**src/rtl/game_pkg.sv**
```systemverilog
// -----------------------------------------------------------------------------
// game_pkg
// Shared definitions for the car-racing display pipeline: screen-state
// encoding, colour constants, screen geometry and game-rule defaults. Imported
// by the game-flow sequencer, the pixel mux, the dtg and the image blocks.
// -----------------------------------------------------------------------------
package game_pkg;

  // Screen state encoding; the numeric values are visible on state_out.
  typedef enum logic [1:0] {
    ST_TITLE = 2'd0,
    ST_PLAY  = 2'd1,
    ST_WIN   = 2'd2,
    ST_LOSE  = 2'd3
  } state_t;

  // 12-bit colours, packed {blue, green, red}.
  localparam logic [11:0] BLACK = 12'h000;
  localparam logic [11:0] WHITE = 12'hFFF;

  // Visible screen geometry.
  localparam int SCREEN_W     = 640;
  localparam int SCREEN_H     = 480;
  localparam int LAST_ROW_DEF = SCREEN_H - 1;
  localparam int LAST_COL_DEF = SCREEN_W - 1;

  // Game rule defaults.
  localparam int WIN_SCORE_DEF   = 50;
  localparam int HOLD_FRAMES_DEF = 180;

  // Overlay compositing: black overlay pixels are transparent and let the
  // underlying layer show through.
  function automatic logic [11:0] overlay_pick(input logic [11:0] ovl,
                                               input logic [11:0] base);
    return (ovl != BLACK) ? ovl : base;
  endfunction

endpackage

```
**src/rtl/game_screen_ctrl_screen_mux.sv**
```systemverilog
// -----------------------------------------------------------------------------
// screen_mux
// Registered final pixel select. Chooses the title overlay, the game layer,
// or the win/lose overlay composited over the frozen game layer, and blanks
// to black outside the visible region. One clock of latency.
//
// Ports:
//   clk          pixel clock
//   rst          asynchronous active-high reset (output forced black)
//   video_on_i   visible-region flag, aligned with the pixel inputs
//   state_i      screen state that applies to this pixel
//   game_pix_i   game layer pixel
//   win_pix_i    win overlay pixel (black = transparent)
//   lose_pix_i   lose overlay pixel (black = transparent)
//   title_pix_i  title overlay pixel
//   pix_o        registered output pixel
// -----------------------------------------------------------------------------
module screen_mux
  import game_pkg::*;
(
  input  logic        clk,
  input  logic        rst,
  input  logic        video_on_i,
  input  state_t      state_i,
  input  logic [11:0] game_pix_i,
  input  logic [11:0] win_pix_i,
  input  logic [11:0] lose_pix_i,
  input  logic [11:0] title_pix_i,
  output logic [11:0] pix_o
);

  logic [11:0] pix_d;
  logic [11:0] pix_q;

  always_comb begin
    pix_d = BLACK;
    if (video_on_i) begin
      unique case (state_i)
        ST_TITLE: pix_d = title_pix_i;
        ST_PLAY:  pix_d = game_pix_i;
        ST_WIN:   pix_d = overlay_pick(win_pix_i, game_pix_i);
        ST_LOSE:  pix_d = overlay_pick(lose_pix_i, game_pix_i);
        default:  pix_d = BLACK;
      endcase
    end
  end

  always_ff @(posedge clk or posedge rst) begin
    if (rst) begin
      pix_q <= BLACK;
    end else begin
      pix_q <= pix_d;
    end
  end

  assign pix_o = pix_q;

endmodule

```
**src/rtl/game_screen_ctrl.sv**
```systemverilog
// -----------------------------------------------------------------------------
// game_screen_ctrl
// Game-flow sequencer. Owns the screen state (title, play, win, lose), keeps
// the car/score logic in reset outside of play, changes state only at frame
// boundaries and drives the final registered pixel mux.
//
// Parameters:
//   WIN_SCORE    score at or above which play ends in a win
//   HOLD_FRAMES  frames the win/lose screen is held (1..255)
//   LAST_ROW     final visible row of a frame
//   LAST_COL     final visible column of a frame
//
// Ports:
//   clk         pixel clock, all logic on rising edge
//   reset       asynchronous active-high reset
//   pix_row     current pixel row from dtg
//   pix_col     current pixel column from dtg
//   video_on    visible-region flag from dtg
//   start_btn   debounced start button (level)
//   crash_in    collision flag from moving cars (level or pulse)
//   score_in    current score from moving cars
//   game_pix    game layer pixel
//   win_pix     win overlay pixel
//   lose_pix    lose overlay pixel
//   title_pix   title overlay pixel
//   game_reset  high outside PLAY, holds car/score logic in reset
//   game_run    high only in PLAY
//   state_out   current state encoding
//   frame_tick  one-cycle pulse the cycle after the last visible pixel
//   pix_out     selected pixel, {blue, green, red}
// -----------------------------------------------------------------------------
module game_screen_ctrl
  import game_pkg::*;
#(
  parameter int WIN_SCORE   = WIN_SCORE_DEF,
  parameter int HOLD_FRAMES = HOLD_FRAMES_DEF,
  parameter int LAST_ROW    = LAST_ROW_DEF,
  parameter int LAST_COL    = LAST_COL_DEF
) (
  input  logic        clk,
  input  logic        reset,
  input  logic [9:0]  pix_row,
  input  logic [9:0]  pix_col,
  input  logic        video_on,
  input  logic        start_btn,
  input  logic        crash_in,
  input  logic [5:0]  score_in,
  input  logic [11:0] game_pix,
  input  logic [11:0] win_pix,
  input  logic [11:0] lose_pix,
  input  logic [11:0] title_pix,
  output logic        game_reset,
  output logic        game_run,
  output logic [1:0]  state_out,
  output logic        frame_tick,
  output logic [11:0] pix_out
);

  localparam logic [9:0] LAST_ROW_C  = 10'(LAST_ROW);
  localparam logic [9:0] LAST_COL_C  = 10'(LAST_COL);
  localparam logic [5:0] WIN_SCORE_C = 6'(WIN_SCORE);
  localparam logic [7:0] HOLD_LAST_C = 8'(HOLD_FRAMES - 1);

  state_t     state_q, state_d;
  logic [7:0] hold_cnt_q, hold_cnt_d;
  logic       frame_tick_q, frame_tick_d;
  logic       start_dly_q;
  logic       start_pend_q, start_pend_d;
  logic       win_pend_q, win_pend_d;
  logic       lose_pend_q, lose_pend_d;
  logic       game_reset_q, game_run_q;

  logic start_rise;
  logic start_evt, win_evt, lose_evt;
  logic start_seen, win_seen, lose_seen;

  // The delayed copy resets to 1 so a button held through reset is not
  // mistaken for a fresh press.
  assign start_rise = start_btn & ~start_dly_q;

  // Events are qualified by the state they are meaningful in; presses outside
  // TITLE are dropped rather than queued.
  assign start_evt = (state_q == ST_TITLE) & start_rise;
  assign win_evt   = (state_q == ST_PLAY) & (score_in >= WIN_SCORE_C);
  assign lose_evt  = (state_q == ST_PLAY) & crash_in;

  // Latched view including the current cycle, so an event coinciding with
  // frame_tick still counts toward that tick.
  assign start_seen = start_pend_q | start_evt;
  assign win_seen   = win_pend_q   | win_evt;
  assign lose_seen  = lose_pend_q  | lose_evt;

  always_comb begin
    frame_tick_d = (pix_row == LAST_ROW_C) && (pix_col == LAST_COL_C);

    // Latches accumulate within a frame and are consumed by each tick.
    start_pend_d = frame_tick_q ? 1'b0 : start_seen;
    win_pend_d   = frame_tick_q ? 1'b0 : win_seen;
    lose_pend_d  = frame_tick_q ? 1'b0 : lose_seen;

    state_d    = state_q;
    hold_cnt_d = hold_cnt_q;

    unique case (state_q)
      ST_TITLE: begin
        hold_cnt_d = 8'd0;
        if (frame_tick_q && start_seen) begin
          state_d = ST_PLAY;
        end
      end
      ST_PLAY: begin
        hold_cnt_d = 8'd0;
        if (frame_tick_q) begin
          // Win takes priority over a crash in the same frame.
          if (win_seen) begin
            state_d = ST_WIN;
          end else if (lose_seen) begin
            state_d = ST_LOSE;
          end
        end
      end
      ST_WIN, ST_LOSE: begin
        if (frame_tick_q) begin
          if (hold_cnt_q == HOLD_LAST_C) begin
            state_d    = ST_TITLE;
            hold_cnt_d = 8'd0;
          end else begin
            hold_cnt_d = hold_cnt_q + 8'd1;
          end
        end
      end
      default: begin
        state_d    = ST_TITLE;
        hold_cnt_d = 8'd0;
      end
    endcase
  end

  always_ff @(posedge clk or posedge reset) begin
    if (reset) begin
      state_q      <= ST_TITLE;
      hold_cnt_q   <= 8'd0;
      frame_tick_q <= 1'b0;
      start_dly_q  <= 1'b1;
      start_pend_q <= 1'b0;
      win_pend_q   <= 1'b0;
      lose_pend_q  <= 1'b0;
      game_reset_q <= 1'b1;
      game_run_q   <= 1'b0;
    end else begin
      state_q      <= state_d;
      hold_cnt_q   <= hold_cnt_d;
      frame_tick_q <= frame_tick_d;
      start_dly_q  <= start_btn;
      start_pend_q <= start_pend_d;
      win_pend_q   <= win_pend_d;
      lose_pend_q  <= lose_pend_d;
      // Registered from next state so they move on the same edge as state_out.
      game_reset_q <= (state_d != ST_PLAY);
      game_run_q   <= (state_d == ST_PLAY);
    end
  end

  // The mux is fed the next state so the pixel sampled during the tick cycle
  // (the first pixel after the frame boundary) already uses the new screen.
  screen_mux u_screen_mux (
    .clk         (clk),
    .rst         (reset),
    .video_on_i  (video_on),
    .state_i     (state_d),
    .game_pix_i  (game_pix),
    .win_pix_i   (win_pix),
    .lose_pix_i  (lose_pix),
    .title_pix_i (title_pix),
    .pix_o       (pix_out)
  );

  assign state_out  = state_q;
  assign frame_tick = frame_tick_q;
  assign game_reset = game_reset_q;
  assign game_run   = game_run_q;

endmodule

```
**config.mk**
```make
export PLATFORM = asap7
export DESIGN_NAME = game_screen_ctrl
export DESIGN_NICKNAME = d
export VERILOG_FILES = /design/src/rtl/game_pkg.sv /design/src/rtl/game_screen_ctrl_screen_mux.sv /design/src/rtl/game_screen_ctrl.sv
export SDC_FILE = /design/constraint.sdc
export NUM_CORES = 1
export LEC_CHECK = 0
export CORE_MARGIN = 1.2
export CORE_UTILIZATION = 40
export CORNER = BC
export CTS_BUF_LIST = BUFx4_ASAP7_75t_R BUFx8_ASAP7_75t_R BUFx16f_ASAP7_75t_R
export DETAILED_ROUTE_END_ITERATION = 10
export DONT_BUFFER_PORTS = 1
export GPL_ROUTABILITY_DRIVEN = 0
export PLACE_DENSITY_LB_ADDON = 0.3
export SLEW_MARGIN = 20
export SYNTH_ARGS = -nofsm -noshare
export SYNTH_HDL_FRONTEND = slang
export SYNTH_SLANG_ARGS = --single-unit
```
**constraint.sdc**
```tcl
# times in ps, capacitances in fF
create_clock -name clk -period 390 [get_ports clk]
set_input_delay 117 -clock clk [delete_from_list [all_inputs] [get_ports clk]]
set_output_delay 117 -clock clk [all_outputs]
set_load 1 [all_outputs]
```
==> results of run 1 <==
kinds of logic (layout without fill, tap and decap cells):
family          Yosys count  in the layout  synth area share [%]
buf+inv                  35             36                  8.05
compound gates           50             50                  20.9
flops                    29             29                  38.4
xor+xnor                  8              8                  4.48
simple gates             79             79                  28.0
other cells               1             29                 0.153
cell type report:
| cell class | count | area [um^2] |
|---|---|---|
| Fill cell | 349 | 36.2 |
| Clock buffer | 7 | 0.787 |
| Tap cell | 60 | 1.75 |
| Inverter | 28 | 1.44 |
| Timing Repair Buffer | 1 | 0.0875 |
| Sequential cell | 29 | 11.0 |
| Multi-Input combinational cell | 137 | 15.3 |
| Tie cell | 29 | 1.27 |
routing by layer:
| metal | vias up | part of all wire [%] |
|---|---|---|
| M1 | 744 | - |
| M2 | 1031 | 34 |
| M3 | 168 | 39 |
| M4 | 61 | 13 |
| M5 | 0 | 13 |
| M6 | 0 | 0 |
| M7 | - | 0 |
critical path, delay by kind of cell:
family | cells | cell delay, ps
and+or+nand+nor | 4 | 94
AOI/OAI and AO/OA | 2 | 52
synth_stat cells, types with 2 or more instances:
master        n
AND2x4        3
OAI21x1       2
AO222x2       8
DFFASRHQNx1  29
OA21x2        5
OR3x1         8
AOI21x1       3
BUFx6f        2
INVx2         2
AND2x2       25
AO21x1       17
INVx1        23
OR2x2         3
AND5x1        2
AO221x1       3
NOR2x2        2
NOR3x1        4
AO21x2        2
XNOR2x2       5
BUFx2         3
AO22x1        8
AND3x1        3
AND4x1        7
XOR2x2        3
INVx5         2
OR4x1         9
NAND2x1       4
NOR2x1        7
path summary, 6_finish.rpt:
kind,startpoint,endpoint,depth (start not counted)
setup / recovery,score_in[3],u_screen_mux.pix_o[8],6
hold / removal,lose_pend_q,lose_pend_q,1
hold reg to reg,lose_pend_q,lose_pend_q,1
min in group asynchronous,reset,u_screen_mux.pix_o[2],1
max in group asynchronous,reset,hold_cnt_q[7],2
setup reg to reg,state_out[1],u_screen_mux.pix_o[8],6
through the flow:
step           setup WS, ps  power (mW)  util (%)  hold WS [ps]
6_report                148       0.186      46.6          39.8
5_1_grt                 144       0.191      46.6          40.9
4_1_cts                 149       0.187      46.6          40.0
3_5_place_dp            111       0.104      45.5          38.7
3_3_place_gp            110       0.104      45.5          39.5
2_1_floorplan           118       0.103         -          37.5
power breakdown:
group | total (mW) | switching [mW] | internal, mW
registers | 0.0782 | 0.000773 | 0.0774
clock network | 0.0842 | 0.0362 | 0.0480
logic | 0.0237 | 0.0112 | 0.0125
flip-flops by register name, summed over array words and instances (netlist names):
name and cells:
start_pend_q 1, frame_tick 1, game_reset 1, win_pend_q 1, start_dly_q 1, hold_cnt_q 8, lose_pend_q 1, u_screen_mux.pix_o 12
game_run 1, state_out 2
==> results.json, run 1 <==
{
  "outcome": "finished clean",
  "post_cts_resized": 0,
  "use_m3_pct": 10.7,
  "synthDistinctLibCells": 36,
  "netlist_area_um2": 28.6,
  "hold_buffers": 0,
  "ir_drop_uv": 1270,
  "clock_sinks": 29,
  "drcViolationCount": 0,
  "synth_top_cells_by_area": "DFFASRHQNx1 (38%), AND2x2 (7.6%), AO21x1 (5.2%)",
  "clk_pin_slew_ps": 14,
  "grtUsageTotal_pct": 6.61,
  "fin_nets": 310,
  "synth_ff_type": "DFFASRHQNx1",
  "endpoint_kind": "flip-flop",
  "ant_nets": 0,
  "finalSetupViolCount": 0,
  "numCtsBuffers": 5,
  "synth_seq_area_share_pct": 38.4,
  "critical_path.max_fanout": 11,
  "diodes": 0,
  "tritoncts": "done",
  "first_iter_violations": 35,
  "cap_violations": 0,
  "critical_path.slowest_cell": "OR4x1",
  "vias_per_cell": 6.89,
  "async_flop_share_pct": 100,
  "dr_total_vias": 2004,
  "grt_pass1_vias": 1968,
  "io_buffers": 0,
  "fin_crit_ps": 242,
  "cts_setup_buffers": 0,
  "core.rowCount": 30,
  "skew_ps": 2.11,
  "path_cells": "NOR3x1 -> OR4x1 -> AO21x2 -> NOR2x2 -> AND2x2 -> AO222x2",
  "dpl.hpwl_um": 537,
  "wl_per_cell_um": 2.24,
  "core_um2": 67.8,
  "p_leak_nw": 15.4,
  "layout_common_cells": "DFFASRHQNx1 (29), TIEHIx1 (29), AND2x2 (25)",
  "worstPathArrival_ps": 267,
  "io_pins": 96,
  "dpl_cell_area_um2": 30.8,
  "gr-max-usage-layer": "M2",
  "finalHoldViolations": 0,
  "area_growth_pct": 10.4,
  "drive_gt1_share_pct": 30.7,
  "required_ps": 415,
  "rsz0062_at_grt": "no",
  "drt_wl_total_um": 653,
  "crit_type": "input pin to flip-flop",
  "fin_area_um2": 31.6,
  "yosysTopAreaCell": "DFFASRHQNx1",
  "synth-seq-cells": 29,
  "wl_m2_um": 224,
  "hold_class": "flip-flop to flip-flop",
  "m4_usage_pct": 3.92,
  "initial_core_util_pct": 42.2,
  "yosys_warnings": 1,
  "cts_buffer_depth": 2,
  "power.density_nw_per_um2": 5890,
  "cpPeakStageDelay_ps": 33,
  "finalMaxSlewViolations": 0,
  "critPathLaunchType": "input pin",
  "clk_latency_ps": 40,
  "setup_tns_ps": 0,
  "fmax_mhz": 4130,
  "dp_cells": 284,
  "grt_max_degree": 26,
  "syn_area_per_cell_um2": 0.142,
  "r2r_slack_ps": 154,
  "grt_pass1_wl_mm": 1.01,
  "fin_crit_sh_pct": 62.1,
  "htree_levels": 2,
  "relSlewSlack_pct": 57.2,
  "dr.pass1.iters": 4,
  "fin_cells": 291,
  "yosysTopAreaCellShare_pct": 38.4,
  "cts_root_buf": "BUFx4",
  "tightestPinTransition_ps": 137,
  "routed-wl-m4_um": 88,
  "synth_cells": 202,
  "die_area_um2": 118,
  "overflow": 0,
  "die_w_um": 10.9,
  "dr_wl_m3_um": 252,
  "die_y_um": 10.9,
  "use_m2_pct": 13.4
}
(Power assumes the default switching activity.)
==> run 2: changes to the inputs <==
Clock period 390 ps to 202 ps, I/O delays scaled along.
==> results.json, run 2 (synthesis results as in run 1) <==
{
  "finalMaxSlewViolations": 0,
  "critPathLaunchType": "flip-flop",
  "fin_cells": 323,
  "fin_crit_ps": 202,
  "numCtsBuffers": 5,
  "io_pins": 96,
  "r2r.worst_path.cells": 8,
  "critical_path.max_fanout": 8,
  "dp_cells": 312,
  "grt_pass1_vias": 2130,
  "die_w_um": 10.9,
  "dr.pass1.iters": 3,
  "violations": "setup timing",
  "core.rowCount": 30,
  "r2r_slack_ps": -0.3,
  "initial_core_util_pct": 42.2,
  "fin_nets": 342,
  "rr_startpoint": "state_out[1]",
  "drt_wl_total_um": 674,
  "vias_per_cell": 6.66,
  "overflow": 0,
  "clk_latency_ps": 39,
  "cts_root_buf": "BUFx4",
  "finalCoreUtilization_pct": 51.4,
  "largest_reg_flops": 12,
  "grt_max_degree": 26,
  "tightestPinTransition_ps": 78.9,
  "fmax_mhz": 4940,
  "htree_levels": 2,
  "p_leak_nw": 20.1,
  "fillCellCount": 380,
  "skew_ps": 1.92,
  "clock_sinks": 29,
  "finalSetupViolCount": 3,
  "critical_path.slowest_cell": "DFFASRHQNx1",
  "place_ws_ps": -8.34,
  "hold_buffers": 0,
  "core_um2": 67.8,
  "drcViolationCount": 0,
  "hold_end": "start_dly_q",
  "finalHoldViolations": 0,
  "ir_drop_uv": 2720,
  "diodes": 0,
  "worst_hold_slack_ps": 8.17,
  "ant_nets": 0,
  "io_buffers": 0,
  "grt_pass1_wl_mm": 1.05,
  "fin_crit_sh_pct": 100,
  "crit_type": "flip-flop to flip-flop",
  "relSlewSlack_pct": 75.3,
  "hp-start": "start_btn",
  "setup_tns_ps": -0.386,
  "timing.rr.end": "u_screen_mux.pix_o[9]",
  "highest_layer": "M5",
  "die_area_um2": 118,
  "cpLargestDelayFamily": "compound AO/OA/AOI/OAI gates",
  "cap_violations": 0,
  "register_area_um2": 11.0,
  "path_cells": "BUFx3 -> NAND2x2 -> AOI211x1 -> AO21x2 -> NOR2x2 -> INVx6 -> AND2x4 -> AO222x2",
  "grtUsageTotal_pct": 6.91,
  "hold_class": "input pin to flip-flop",
  "rsz0062_at_grt": "yes",
  "dr_total_vias": 2152,
  "clk_pin_slew_ps": 14,
  "die_y_um": 10.9,
  "dpl.hpwl_um": 562,
  "drive_gt1_share_pct": 40.3,
  "required_ps": 238,
  "cp.buffers_inverters": 2,
  "layout_common_cells": "BUFx3 (31), DFFASRHQNx1 (29), TIEHIx1 (29)",
  "routed-wl-m4_um": 87,
  "wl_m2_um": 233,
  "setup_slack_ps": -0.307,
  "first_iter_violations": 57,
  "power.density_nw_per_um2": 10400,
  "cts_buffer_depth": 2,
  "wl_per_cell_um": 2.09,
  "cpPeakStageDelay_ps": 53,
  "outcome": "complete, but fails checks",
  "tritoncts": "done",
  "endpoint_kind": "flip-flop",
  "worstPathArrival_ps": 238,
  "multi_input_area_um2": 15.6,
  "final_common_cell": "BUFx3",
  "dr_wl_m3_um": 268,
  "area_growth_pct": 21.8,
  "whs_path_depth": 0
}
-- run 2: worst max-delay path by stage --
| stage | from | end | cells past startpoint |
|---|---|---|---|
| after detailed placement | score_in[3] | u_screen_mux.pix_o[7] | 7 |
| after CTS | state_out[1] | u_screen_mux.pix_o[2] | 7 |
| after floorplan | hold_cnt_q[1] | u_screen_mux.pix_o[11] | 8 |
| after global routing | state_out[1] | u_screen_mux.pix_o[2] | 8 |
| final | state_out[1] | u_screen_mux.pix_o[9] | 8 |
| after global placement | score_in[3] | u_screen_mux.pix_o[1] | 6 |
-- run 2: through the flow --
| stage | total power, mW | cell area [um^2] |
|---|---|---|
| 2_1_floorplan | 0.199 | 30.0 |
| 3_3_place_gp | 0.202 | 33.5 |
| 3_5_place_dp | 0.202 | 33.5 |
| 4_1_cts | 0.363 | 34.6 |
| 5_1_grt | 0.374 | 34.8 |
| 6_report | 0.362 | 34.8 |
-- run 2: metal layers --
metal / GRT usage, % / vias to the layer above
M5: 5.23 / 0
M7: 0 / -
M3: 11.6 / 167
M1: - / 807
M4: 4.16 / 53
M6: 0 / 0
M2: 13.4 / 1125
-- run 2: where the power goes --
part           internal (mW)  total (mW)  switching [mW]  leakage [nW]
registers              0.149       0.151         0.00154          3.19
logic                 0.0254      0.0473          0.0218          16.3
clock network         0.0928       0.164          0.0707         0.609
total                  0.267       0.362          0.0941          20.1
-- run 2: area by class of cell --
class / count / area share, %
inverters: 28 / 4.14
tie cells: 29 / 3.64
multi-input cells: 137 / 44.8
flip-flops and latches: 29 / 31.5
repair buffers: 33 / 8.62
well taps: 60 / 5.02
clock buffers: 7 / 2.26
-- run 2: what timing repair did --
action,CTS,global route
setup buffers,2,2
resized for setup,4,2
gates cloned,0,0
setup endpoints to repair,9,12
pin swaps,4,3
